`config.mk`:
```
export PLATFORM = asap7
export DESIGN_NAME = prewish_button_poller
export DESIGN_NICKNAME = d
export VERILOG_FILES = /design/src/rtl/prewish_button_poller.sv
export SDC_FILE = /design/constraint.sdc
export NUM_CORES = 1
export LEC_CHECK = 0
export BUFFER_PORTS_ARGS = -buffer_cell BUFx3_ASAP7_75t_R
export CORE_MARGIN = 1
export CORE_UTILIZATION = 25
export CORNER = TC
export CTS_BUF_LIST = BUFx16f_ASAP7_75t_R
export DETAILED_ROUTE_END_ITERATION = 16
export GPL_TIMING_DRIVEN = 0
export PLACE_DENSITY = 0.41
export SYNTH_ARGS = -nofsm -noshare
export SYNTH_HDL_FRONTEND = slang
export SYNTH_SLANG_ARGS = --single-unit
```
`constraint.sdc`:
```
# times in ps, capacitances in fF
create_clock -name CLK_I -period 320 [get_ports CLK_I]
set_clock_uncertainty 15 [all_clocks]
set_input_delay 48 -clock CLK_I [delete_from_list [all_inputs] [get_ports CLK_I]]
set_output_delay 48 -clock CLK_I [all_outputs]
set_load 1 [all_outputs]
```
`src/rtl/prewish_button_poller.sv`:
```
// Periodic poller for prewish_debounce: requests, awaits reply, captures buttons.
// Ports: CLK_I/RST_I clock and sync reset; STB_O/STB_I/DAT_I debouncer link;
//        i_poll_now force poll; o_buttons/o_press/o_release/o_valid/o_timeout.
module prewish_button_poller #(
    parameter int unsigned POLL_PERIOD = 120000,
    parameter int unsigned POLL_BITS   = 17,
    parameter int unsigned STB_LEN     = 2,
    parameter int unsigned TIMEOUT     = 8,
    parameter int unsigned TO_BITS     = 4
) (
    input  logic       CLK_I,
    input  logic       RST_I,
    output logic       STB_O,
    input  logic       STB_I,
    input  logic [7:0] DAT_I,
    input  logic       i_poll_now,
    output logic [7:0] o_buttons,
    output logic [7:0] o_press,
    output logic [7:0] o_release,
    output logic       o_valid,
    output logic       o_timeout
);

    localparam int unsigned SL_BITS = (STB_LEN > 1) ? $clog2(STB_LEN) : 1;

    localparam logic [POLL_BITS-1:0] POLL_RELOAD = POLL_BITS'(POLL_PERIOD - 1);
    localparam logic [SL_BITS-1:0]   STB_LAST    = SL_BITS'(STB_LEN - 1);
    localparam logic [TO_BITS-1:0]   TO_LAST     = TO_BITS'(TIMEOUT - 1);

    typedef enum logic [1:0] {
        S_IDLE = 2'd0,
        S_REQ  = 2'd1,
        S_WAIT = 2'd2
    } state_t;

    state_t               state;
    state_t               state_nxt;
    logic [POLL_BITS-1:0] poll_cnt;
    logic [POLL_BITS-1:0] poll_nxt;
    logic [SL_BITS-1:0]   stb_cnt;
    logic [SL_BITS-1:0]   stb_nxt;
    logic [TO_BITS-1:0]   to_cnt;
    logic [TO_BITS-1:0]   to_nxt;
    logic                 stb_o_nxt;
    logic [7:0]           buttons_nxt;
    logic [7:0]           press_nxt;
    logic [7:0]           rel_nxt;
    logic                 valid_nxt;
    logic                 timeout_nxt;

    always_ff @(posedge CLK_I) begin
        if (RST_I) begin
            state     <= S_IDLE;
            poll_cnt  <= POLL_RELOAD;
            stb_cnt   <= '0;
            to_cnt    <= '0;
            STB_O     <= 1'b0;
            o_buttons <= '0;
            o_press   <= '0;
            o_release <= '0;
            o_valid   <= 1'b0;
            o_timeout <= 1'b0;
        end else begin
            state     <= state_nxt;
            poll_cnt  <= poll_nxt;
            stb_cnt   <= stb_nxt;
            to_cnt    <= to_nxt;
            STB_O     <= stb_o_nxt;
            o_buttons <= buttons_nxt;
            o_press   <= press_nxt;
            o_release <= rel_nxt;
            o_valid   <= valid_nxt;
            o_timeout <= timeout_nxt;
        end
    end

    // STB_O is registered, so it is computed for the cycle after the edge:
    // high on the edge entering REQ and on every REQ edge except the last.
    always_comb begin
        state_nxt   = S_IDLE;
        poll_nxt    = poll_cnt;
        stb_nxt     = stb_cnt;
        to_nxt      = to_cnt;
        stb_o_nxt   = 1'b0;
        buttons_nxt = o_buttons;
        press_nxt   = '0;
        rel_nxt     = '0;
        valid_nxt   = 1'b0;
        timeout_nxt = o_timeout;

        case (state)
            S_IDLE: begin
                // Counter expiry and a forced poll collapse into one request.
                if (poll_cnt == '0 || i_poll_now) begin
                    state_nxt = S_REQ;
                    poll_nxt  = POLL_RELOAD;
                    stb_nxt   = '0;
                    stb_o_nxt = 1'b1;
                end else begin
                    state_nxt = S_IDLE;
                    poll_nxt  = poll_cnt - POLL_BITS'(1);
                end
            end

            S_REQ: begin
                if (stb_cnt == STB_LAST) begin
                    state_nxt = S_WAIT;
                    to_nxt    = '0;
                end else begin
                    state_nxt = S_REQ;
                    stb_nxt   = stb_cnt + SL_BITS'(1);
                    stb_o_nxt = 1'b1;
                end
            end

            S_WAIT: begin
                // A reply on the expiry cycle still counts as a reply.
                if (STB_I) begin
                    state_nxt   = S_IDLE;
                    buttons_nxt = DAT_I;
                    press_nxt   = DAT_I & ~o_buttons;
                    rel_nxt     = ~DAT_I & o_buttons;
                    valid_nxt   = 1'b1;
                    timeout_nxt = 1'b0;
                end else if (to_cnt == TO_LAST) begin
                    state_nxt   = S_IDLE;
                    timeout_nxt = 1'b1;
                end else begin
                    state_nxt = S_WAIT;
                    to_nxt    = to_cnt + TO_BITS'(1);
                end
            end

            default: begin
                state_nxt = S_IDLE;
            end
        endcase
    end

endmodule

```
* Word level (Yosys, flattened, before mapping) *
Index checks and enable logic that the tools add are counted.

storage, ports and cells
  register bits after elaboration = 51

operators by class
  bitwise logic cells = 6
  multiplexer cells = 19
  add/subtract/negate cells = 3
  reductions and logical operators = 12
  equal/unequal tests = 7

operator list
  operator                 number
  $logic_not A17 Y1        1
  $mux W17                 1
  $sub A17 B1 Y17 const B  1
  $and A8 B8 Y8            2
  $not A8 Y8               2
  $mux W4                  3
  $mux W1                  8
  $ne A2 B2 Y1 const B     4
  $pmux W4 S2              1
  $mux W2                  3
  $pmux W2 S3              1
  $reduce_and A2 Y1        3
  $reduce_bool A2 Y1       3
  $add A4 B1 Y4 const B    1
  $eq A4 B3 Y1 const B     1
  $pmux W1 S2              2
  $reduce_and A4 Y1        1
  $reduce_or A3 Y1         1
  $eq A2 B1 Y1 const B     1
  $eq A2 B2 Y1 const B     1
  $logic_not A2 Y1         1
  $not A1 Y1               2
  $reduce_or A2 Y1         1
  $add A1 B1 Y1 const B    1
  $logic_or A1 B1 Y1       1

* Logic depth before layout (Yosys ltp) *
Gate-level depths: netlist of the first run.

  depth in word-level cells = 4
  gate-level depth with buffers = 7
  depth with buffers taken out = 4

* Worst setup path before layout of the first run *
OpenSTA, ideal clock, no wires.

  path type = reg-to-reg
  start = reg poll_cnt[2]
  end = reg STB_O
  setup time = 20.5 ps
  arrival time = 225.8 ps
  setup slack = 58.7 ps
  path buffers = 0
  stages on the path, launching flop included = 5
  clock period less this slack = 261.3 ps
  cell sequence = DFFHQNx1 > AND4x2 > AND5x1 > AO21x1 > AND4x2

on the way
  cells in the longest elaborated chain, start to end = 4

ends and longest elaborated chain
  item                      RTL line  source
  start: declaration        38        logic [POLL_BITS-1:0] poll_cnt;
  start signal: assignment  65        poll_cnt <= poll_nxt;
  $logic_not A17 Y1         94        if (poll_cnt == '0 || i_poll_now) begin
  $logic_or A1 B1 Y1        94
  $mux W1                   94
  $pmux W1 S2               91        case (state)
  end signal: assignment    68        STB_O <= stb_o_nxt;
  end: declaration          13        output logic STB_O,

No other way between the ends.
A chain may end at the register's enable or synchronous reset.

* Worst setup path after layout of the first run *
  start = reg poll_cnt[2]
  end = reg poll_cnt[4]

on the way
  cells in the longest elaborated chain, start to end = 3

ends and longest elaborated chain
  item                                                     RTL line
  branches (longest 2 deep; another with $sub A17 B1 Y17)  --
  $mux W17 (*)                                             94

Mark *: on every way between the ends.

==> summary.md, run 1 <==
| Metric | Value |
|---|---|
| Max_cap viols | `0` |
| Drt drc | `0` |
| Worst skew pair latency | `between 40 and 50 ps` |
| Core area | `123 um2` |
| Vias in the first global route | `around 2000` |
| Routability cong. | `approximately 0.51` |
| Flops & latches, synth | `51` |
| Start point of the worst hold path | `DAT_I[3]` |
| Die Wd | `13.2 um` |
| Worst reg-to-reg path cell count | `5` |
| Setup TNS | `0 ps` |
| Total grt overflow | `0` |
| CTS tree | `done` |
| Wire per inst | `between 1.5 and 2 um` |
| Total of cells resized after clock tree synthesis | `0` |
| Final Total Pwr | `approximately 0.00045 W` |
| Outcome | `complete, no violations` |
| Buffers on Ports | `38` |
| RSZ-0062 raised after global routing | `false` |
| IR Drop Worst-Case VDD | `4.10 mV` |
| Die area | `173 um2` |
| Leak pwr | `around 38 nW` |
| Clock Pin Slew Worst Setup and Hold Paths | `14 ps` |
| Fin crit share | `86.7%` |
| Level count of the clock H-tree | `2` |
| Power per cell area | `11500 nW/um2` |
| Drt first-iter violations | `50` |
| Max_slew headroom | `80.5%` |
| Clock sink total | `51` |
| Reg2reg start | `poll_cnt[2]` |
| Vias per cell | `5.63` |
| Die Ht | `13.2 um` |
| Vias | `2017` |
| Hold Crit Depth | `2` |
| Layout area overhead | `26.0%` |
| Post-synthesis cell type count | `36` |
| Layout Nets | `287` |
| Postcts setup bufs | `0` |
| Hold_buf cts | `0` |
| Largest net degree at the start of global routing | `18` |
| Peak Freq | `3610 MHz` |
| Crit Path Class | `register to register` |
| Final Hold Viols | `0` |
| Worst-case clock buffer depth | `2` |
| Ant. Diodes | `0` |
| Share of cells above drive strength 1 | `31.5%` |
| Post-synthesis sequential area ratio | `between 40% and 50%` |
| Worst slew pin tran | `62.3 ps` |
| Critical path data arrival time | `291 ps` |
| CTS buffer count | `5` |
| Element type at the critical path start | `register` |
| Post-Synthesis Cells | `230` |
| Syn_nets | `242` |
| Post-DRT Antenna Nets | `0` |
| Hold EP | `o_press[3]` |
| FP Rows | `41` |
| Synthesis Warnings | `1` |
| CP required | `333 ps` |
| Max Slew Vio Count | `0` |
| Critical path peak fanout | `10` |
| Tot GR Track Use | `4.06%` |
| 1st-pass router iterations | `2` |
| Period minus WS final | `277 ps` |
| FILL cells | `577` |
| Worst setup startpoint | `poll_cnt[2]` |
| Reg2reg setup slack | `43 ps` |
| CP endpoint kind | `register` |
| Syn_area_per_cell | `between 0.1 and 0.15 um2` |
| # setup viols final | `0` |
| First-pass GRT wire length | `905 um` |
| Post-Route WL | `between 500 and 600 um` |
| R2r endpoint | `poll_cnt[4]` |
| Post-synthesis cell area | `about 31 um2` |
| Tightest Hold Check Type | `primary input to register` |
| DP Wirelength | `406 um` |
| CTS root buf | `BUFx16f` |
| Starting density of the core | `25.3%` |
| Ports | `39` |
synthesized netlist by cell type, drive strengths merged:
master	count	area (um2)
DFFHQN	51	14.9
INV	47	2.06
AND3	30	2.74
NAND2	11	1.02
AND4	9	0.977
AO22	8	1.05
BUF	8	0.948
AND2	7	0.612
AO21	7	0.642
AOI21	7	0.816
NOR2	7	0.612
OR3	6	0.525
XOR2	5	0.802
OA21	4	0.408
AND5	3	0.350
OA211	3	0.350
OR4	3	0.321
AO221	2	0.292
NAND3	2	0.321
OR2	2	0.175
OR5	2	0.248
XNOR2	2	0.335
AO31	1	0.233
AO32	1	0.117
AOI211	1	0.175
OAI21	1	0.117
cell usage in the layout, fill, tap and decap left out, types with 4 or more instances in the layout:
cell type	Yosys	layout
BUFx16f	0	7
NAND2x1	10	10
AOI21x1	7	7
BUFx6f	4	4
OR3x1	6	6
AND2x2	7	7
DFFHQNx1	51	51
AND3x1	29	29
NOR2x1	7	7
XOR2x2	5	5
AO21x1	5	5
AO22x1	8	8
AND4x1	5	5
BUFx3	2	40
INVx1	47	47
AND4x2	4	4
OA21x2	4	4
how the worst max path moves through the flow:
stage / end / slack (ps)
2_1_floorplan: STB_O / 59
3_3_place_gp: poll_cnt[2] / 42
3_5_place_dp: poll_cnt[5] / 42
4_1_cts: poll_cnt[4] / 43
5_1_grt: poll_cnt[5] / 34
6_report: poll_cnt[4] / 43
power breakdown:
group          switching [W]  internal [W]
Combinational      0.0000118     0.0000105
Clock              0.0000797      0.000153
Sequential        0.00000180      0.000193
Total              0.0000933      0.000357
layout make-up:
cell class | instances | area (um2) | share of cell area (%)
Multi-Input combinational cell | 124 | 13.2 | 33.8
Tap cell | 82 | 2.39 | 6.10
Timing Repair Buffer | 38 | 3.32 | 8.48
Inverter | 47 | 2.06 | 5.25
Clock inverter | 1 | 0.117 | 0.298
Buffer | 8 | 0.948 | 2.42
Sequential cell | 51 | 14.9 | 37.9
Clock buffer | 7 | 2.25 | 5.73
through the flow:
step / instance area, um2 / util [%] / worst slack [ps] / instances / hold slack [ps]
finish: 39.2 / 31.8 / 42.7 / 358 / 7.11
global route: 39.2 / 31.8 / 33.7 / 358 / 5.28
CTS: 39.2 / 31.8 / 43.3 / 358 / 5.94
detailed placement: 36.8 / 29.9 / 41.7 / 350 / 38.1
global placement: 36.8 / 29.9 / 42.0 / 350 / 38.1
floorplan: 31.1 / - / 58.7 / 230 / 34.9
critical path, stage by stage (launching register included):
cell and delay (ps):
DFFHQNx1 69, AND4x2 57, AND5x1 56, AOI21x1 21, BUFx6f 27, NAND2x1 16
per-layer routing:
metal	up-vias	global-route usage, %	routed length, um
M1	853	-	-
M2	1066	8.56	247
M3	71	7.69	252
M4	27	2.25	40
M5	0	1.48	19
M6	0	0	0
M7	-	0	0
flip-flops by register name, indices dropped and copies added, names as in the netlist:
register and flops:
STB_O 1, o_buttons 8, o_press 8, o_release 8, o_timeout 1, o_valid 1, poll_cnt 17, state 2
stb_cnt 1, to_cnt 4
cell families (layout without fill, tap and decap cells):
logic type	after synthesis	in the layout	synth area share, %
AND/OR/NAND/NOR	82	82	25.4
buffers and inverters	55	101	9.65
flip-flops	51	51	47.8
AO/OA/AOI/OAI	35	35	13.5
XOR/XNOR	7	7	3.66
Power figures use the tool's default switching activity.
==> run 2: changes to the inputs <==
--- a/config.mk
+++ b/config.mk
@@ -7,12 +7,12 @@
 export LEC_CHECK = 0
 export BUFFER_PORTS_ARGS = -buffer_cell BUFx3_ASAP7_75t_R
 export CORE_MARGIN = 1
-export CORE_UTILIZATION = 25
+export CORE_UTILIZATION = 35
 export CORNER = TC
 export CTS_BUF_LIST = BUFx16f_ASAP7_75t_R
 export DETAILED_ROUTE_END_ITERATION = 16
 export GPL_TIMING_DRIVEN = 0
-export PLACE_DENSITY = 0.41
+export PLACE_DENSITY = 0.52
 export SYNTH_ARGS = -nofsm -noshare
 export SYNTH_HDL_FRONTEND = slang
 export SYNTH_SLANG_ARGS = --single-unit
==> run 2 against run 1 <==
Compared with the run above: first-iteration DRC count is 2.0% higher; critical path type unchanged; cell area decreased by 0.52%; combinational power barely moved.
==> summary.md, run 2 (synthesis gave the netlist of run 1 again) <==
| Metric | Value |
|---|---|
| Drt drc | `0 (unchanged)` |
| Starting density of the core | `36.1% (was 25.3%)` |
| Commonest non-fill, non-tap cell in the layout | `DFFHQNx1 (unchanged)` |
| Tightest Hold Check Type | `primary input to register (unchanged)` |
| Routability cong. | `0.510 (was 0.513)` |
| Ports | `39 (unchanged)` |
| Postcts setup bufs | `0 (unchanged)` |
| FILL cells | `443 (was 577)` |
| 1st-pass router iterations | `2 (unchanged)` |
| Max Slew Vio Count | `0 (unchanged)` |
| Largest net degree at the start of global routing | `19 (was 18)` |
| Critical path data arrival time | `286 ps (was 291 ps)` |
| Max_slew headroom | `80.1% (was 80.5%)` |
| Crit Path Class | `register to register (unchanged)` |
| Layout Nets | `287 (unchanged)` |
| Vias per cell | `5.96 (was 5.63)` |
| CTS root buf | `BUFx16f (unchanged)` |
| Leak pwr | `37.6 nW (was 38.0 nW)` |
| CTS tree | `done (unchanged)` |
| Crit path capture | `poll_cnt[5] (was poll_cnt[4])` |
| Setup TNS | `0 ps (unchanged)` |
| Vias in the first global route | `1896 (was 1960)` |
| Total of cells resized after clock tree synthesis | `0 (unchanged)` |
| Clock sink total | `51 (unchanged)` |
| Period minus WS final | `271 ps (was 277 ps)` |
| Layout area overhead | `25.3% (was 26.0%)` |
| CP required | `335 ps (was 333 ps)` |
| Ant. Diodes | `0 (unchanged)` |
| Biggest register | `poll_cnt (unchanged)` |
| CP endpoint kind | `register (unchanged)` |
| Clock Pin Slew Worst Setup and Hold Paths | `15 ps (was 14 ps)` |
| Worst reg-to-reg path cell count | `5 (unchanged)` |
| RSZ-0062 raised after global routing | `false (unchanged)` |
| # setup viols final | `0 (unchanged)` |
| CTS buffer count | `5 (unchanged)` |
| Share of cells above drive strength 1 | `31.5% (unchanged)` |
| R2r endpoint | `poll_cnt[5] (was poll_cnt[4])` |
| Max_cap viols | `0 (unchanged)` |
| Reg2reg setup slack | `49 ps (was 43 ps)` |
| Element type at the critical path start | `register (unchanged)` |
| Power per cell area | `11000 nW/um2 (was 11500 nW/um2)` |
| First-pass GRT wire length | `864 um (was 905 um)` |
| IR Drop Worst-Case VDD | `3.92 mV (was 4.10 mV)` |
| DP Wirelength | `383 um (was 406 um)` |
| Hold_buf cts | `0 (unchanged)` |
| Die Wd | `11.4 um (was 13.2 um)` |
| Buffers on Ports | `38 (unchanged)` |
| Final Core Density | `45.2% (was 31.8%)` |
| Vias | `2050 (was 2017)` |
| Drt first-iter violations | `51 (was 50)` |
| FP Rows | `34 (was 41)` |
| Peak Freq | `3690 MHz (was 3610 MHz)` |
| WHS | `6.91 ps (was 7.11 ps)` |
| Worst-case clock buffer depth | `2 (unchanged)` |
| Wire per inst | `1.52 um (was 1.56 um)` |
| Die area | `131 um2 (was 173 um2)` |
| Level count of the clock H-tree | `2 (unchanged)` |
| Worst skew pair latency | `42 ps (about the same)` |
| Total grt overflow | `0 (unchanged)` |
| Max reg flops | `17 (unchanged)` |
| Outcome | `complete, no violations (unchanged)` |
| Worst setup startpoint | `poll_cnt[2] (unchanged)` |
| Die Ht | `11.4 um (was 13.2 um)` |
| Post-DRT Antenna Nets | `0 (unchanged)` |
| Core area | `86.3 um2 (was 123 um2)` |
| Most frequent cells in the layout | `51 x DFFHQNx1, 47 x INVx1, 40 x BUFx3 (unchanged)` |
| Final Hold Viols | `0 (unchanged)` |
| Tot GR Track Use | `4.92% (was 4.06%)` |
| Reg2reg start | `poll_cnt[2] (unchanged)` |
| Fin crit share | `84.8% (was 86.7%)` |
| Post-Route WL | `522 um (was 558 um)` |
| Critical path peak fanout | `10 (unchanged)` |
| Worst slew pin tran | `63.7 ps (was 62.3 ps)` |
==> run 2: changes by cell type in the layout (fill, tap and decap cells not counted) <==
cell | previous run | this run
INVx6 | 1 | 0
CKINVDCx5p33 | 0 | 2
BUFx16f | 7 | 6
==> run 2: through the flow <==
step | cell area [um2] | worst slack [ps] | std cells | power (W)
floorplan | 31.1 | 58.7 | 230 | 0.000215
global placement | 36.4 | 43.2 | 336 | 0.000223
detailed placement | 36.4 | 44.7 | 336 | 0.000223
CTS | 39.0 | 49.4 | 344 | 0.000434
global route | 39.0 | 39.4 | 344 | 0.000440
finish | 39.0 | 48.7 | 344 | 0.000431
==> run 2: worst min path at each step <==
stage	start	end	depth (start not counted)
floorplan	DAT_I[0]	o_press[0]	1
global placement	poll_cnt[16]	poll_cnt[16]	1
finish	DAT_I[7]	o_press[7]	2
detailed placement	poll_cnt[16]	poll_cnt[16]	1
CTS	DAT_I[6]	o_press[6]	2
global route	DAT_I[6]	o_press[6]	2
==> run 2: critical path, stage by stage, from the launching register on <==
cell and delay, ps:
DFFHQNx1 68, AND4x2 56, AND5x1 55, AOI21x1 21, BUFx6f 28, NAND2x1 15
==> run 2: layer usage <==
layer | global-route usage [%] | up-vias | share of wire, % | wire length (um)
M5 | 1.52 | 0 | 3.4 | 18
M4 | 2.19 | 24 | 6.7 | 35
M7 | 0 | - | 0 | 0
M6 | 0 | 0 | 0 | 0
M3 | 9.59 | 72 | 46 | 241
M2 | 10.8 | 1100 | 43 | 227
M1 | - | 854 | - | -
==> run 2: where the power goes <==
group	internal (W)	switching, W
sequential	0.000193	0.00000180
combinational	0.0000105	0.0000118
clock	0.000134	0.0000798
total	0.000337	0.0000934
==> run 2: cell type report <==
| cell class | count | area (um2) | share of cell area, % |
|---|---|---|---|
| Clock inverter | 2 | 0.642 | 1.65 |
| Inverter | 47 | 2.06 | 5.27 |
| Timing Repair Buffer | 38 | 3.32 | 8.53 |
| Sequential cell | 51 | 14.9 | 38.1 |
| Buffer | 8 | 0.948 | 2.43 |
| Clock buffer | 6 | 1.92 | 4.94 |
| Tap cell | 68 | 1.98 | 5.09 |
| Multi-Input combinational cell | 124 | 13.2 | 34.0 |
==> run 3: changes to the inputs <==
==> constraint.sdc (replaced) <==
# times in ps, capacitances in fF
create_clock -name CLK_I -period 275 [get_ports CLK_I]
set_clock_uncertainty 15 [all_clocks]
set_input_delay 41.25 -clock CLK_I [delete_from_list [all_inputs] [get_ports CLK_I]]
set_output_delay 41.25 -clock CLK_I [all_outputs]
set_load 1 [all_outputs]
==> run 3 against run 2 <==
Compared with the run above: the run now ends with negative hold slack unresolved; worst setup slack lost 38 ps; first-iteration DRC count is 7.8% lower; largest power group unchanged; critical path type unchanged; routed wire length grew 0.38%; sequential power is 16% higher; count of clock-buffer cells in the layout unchanged; critical path depth unchanged.
==> summary.md, run 3 (synthesis gave the netlist of run 1 again) <==
| Metric | Value |
|---|---|
| Worst slew pin tran | `63.4 ps (was 63.7 ps)` |
| Die Wd | `11.4 um (unchanged)` |
| Drt drc | `0 (unchanged)` |
| Element type at the critical path start | `register (unchanged)` |
| Slowest-stage cell, CP | `DFFHQNx1 (unchanged)` |
| Most frequent cells in the layout | `51 x DFFHQNx1, 47 x INVx1, 42 x BUFx3 (was 51 x DFFHQNx1, 47 x INVx1, 40 x BUFx3)` |
| Max_cap viols | `0 (unchanged)` |
| Starting density of the core | `36.1% (unchanged)` |
| Largest net degree at the start of global routing | `19 (unchanged)` |
| CP delay by family, top | `simple AND/OR/NAND/NOR gates (unchanged)` |
| Max Slew Vio Count | `0 (unchanged)` |
| CP endpoint kind | `register (unchanged)` |
| Post-Route WL | `524 um (was 522 um)` |
| Worst skew pair latency | `42 ps (about the same)` |
| Vias in the first global route | `1906 (was 1896)` |
| Routability cong. | `0.510 (unchanged)` |
| Tightest Hold Check Type | `primary input to register (unchanged)` |
| CP peak stage delay | `67 ps (was 68 ps)` |
| Layout area overhead | `26.1% (was 25.3%)` |
| Final Core Density | `45.5% (was 45.2%)` |
| Total grt overflow | `0 (unchanged)` |
| Fin crit share | `96.1% (was 84.8%)` |
| Peak Freq | `3780 MHz (was 3690 MHz)` |
| Buf/Inv on CP | `1 (unchanged)` |
| Leak pwr | `38.1 nW (was 37.6 nW)` |
| Die area | `131 um2 (unchanged)` |
| Placed Area | `36.4 um2 (unchanged)` |
| Power per cell area | `12800 nW/um2 (was 11000 nW/um2)` |
| Clock Pin Slew Worst Setup and Hold Paths | `15 ps (about the same)` |
| Core area | `86.3 um2 (unchanged)` |
| Post-DRT Antenna Nets | `0 (unchanged)` |
| Total of cells resized after clock tree synthesis | `0 (unchanged)` |
| Buffers on Ports | `38 (unchanged)` |
| Ant. Diodes | `0 (unchanged)` |
| Setup TNS | `0 ps (unchanged)` |
| Vias per cell | `5.91 (was 5.96)` |
| Vias | `2052 (was 2050)` |
| CTS root buf | `BUFx16f (unchanged)` |
| Ports | `39 (unchanged)` |
| Share of cells above drive strength 1 | `32.3% (was 31.5%)` |
| Layout Nets | `290 (was 287)` |
| # setup viols final | `0 (unchanged)` |
| Clock sink total | `51 (unchanged)` |
| Outcome | `finished, violations left (was complete, no violations)` |
| Post-Layout Inst Area | `39.2 um2 (was 39.0 um2)` |
| Violated checks | `negative hold slack` |
| Crit Path Class | `register to register (unchanged)` |
| Period minus WS final | `264 ps (was 271 ps)` |
| First-pass GRT wire length | `865 um (was 864 um)` |
| Worst-case clock buffer depth | `2 (unchanged)` |
| Tot GR Track Use | `4.92% (unchanged)` |
| Drt first-iter violations | `47 (was 51)` |
| Critical path data arrival time | `278 ps (was 286 ps)` |
| WHS | `-0.262 ps (was 6.91 ps)` |
| CTS tree | `done (unchanged)` |
| Critical path peak fanout | `10 (unchanged)` |
| Level count of the clock H-tree | `2 (unchanged)` |
| Final Hold Viols | `1 (was 0)` |
| RSZ-0062 raised after global routing | `false (unchanged)` |
| Wire per inst | `1.51 um (was 1.52 um)` |
| IR Drop Worst-Case VDD | `4.54 mV (was 3.92 mV)` |
| CP required | `289 ps (was 335 ps)` |
| Commonest non-fill, non-tap cell in the layout | `DFFHQNx1 (unchanged)` |
| DP Wirelength | `383 um (unchanged)` |
| 1st-pass router iterations | `3 (was 2)` |
| Critical path cell sequence | `AND4x2, AND5x1, AOI21x1, BUFx6f, NAND2x1 (unchanged)` |
| Die Ht | `11.4 um (unchanged)` |
| Max_slew headroom | `80.2% (was 80.1%)` |
| Max reg flops | `17 (unchanged)` |
| CTS buffer count | `5 (unchanged)` |
| FILL cells | `445 (was 443)` |
| FP Rows | `34 (unchanged)` |
| Biggest register | `poll_cnt (unchanged)` |
[run 3: stage by stage]
step                      worst slack (ps)  total power, W  cells
after CTS                             4.42        0.000505    345
after global routing                  3.10        0.000512    347
after global placement               -1.84        0.000259    336
final                                 10.8        0.000501    347
after floorplan                       13.7        0.000250    230
after detailed placement            -0.346        0.000259    336
[run 3: path summary, 6_finish.rpt]
path | start | to | slack, ps | cells after the start
setup reg to reg | poll_cnt[2] | poll_cnt[4] | 11 | 5
hold / removal | DAT_I[7] | o_press[7] | -0.3 | 2
hold reg to reg | poll_cnt[16] | poll_cnt[16] | 37 | 1
setup / recovery | poll_cnt[2] | poll_cnt[4] | 11 | 5
[run 3: power by group]
part	leakage (nW)	switching [W]	internal (W)
sequential	11.1	0.00000209	0.000224
combinational	23.6	0.0000138	0.0000124
clock	3.35	0.0000926	0.000156
[run 3: what timing repair did]
action | 4_1_cts | 5_1_grt
setup buffers | 0 | 2
endpoints found under the setup margin | 0 | 11
endpoints found under the hold margin | 1 | 0
hold buffers | 1 | 0
[run 3: layout make-up]
| class | instances | area (um2) | share of cell area (%) |
|---|---|---|---|
| Sequential cell | 51 | 14.9 | 37.9 |
| Multi-Input combinational cell | 124 | 13.2 | 33.7 |
| Timing Repair Buffer | 41 | 3.57 | 9.10 |
| Inverter | 47 | 2.06 | 5.24 |
| Tap cell | 68 | 1.98 | 5.05 |
| Clock buffer | 6 | 1.92 | 4.91 |
| Buffer | 8 | 0.948 | 2.42 |
| Clock inverter | 2 | 0.642 | 1.64 |
[run 3: metal layers]
layer  part of all wire (%)  wire length [um]  track usage, %
M2                       42               222            10.7
M3                       47               246            9.73
M4                      7.1                37            2.19
M5                      3.2                17            1.43
M6                        0                 0               0
M7                        0                 0               0
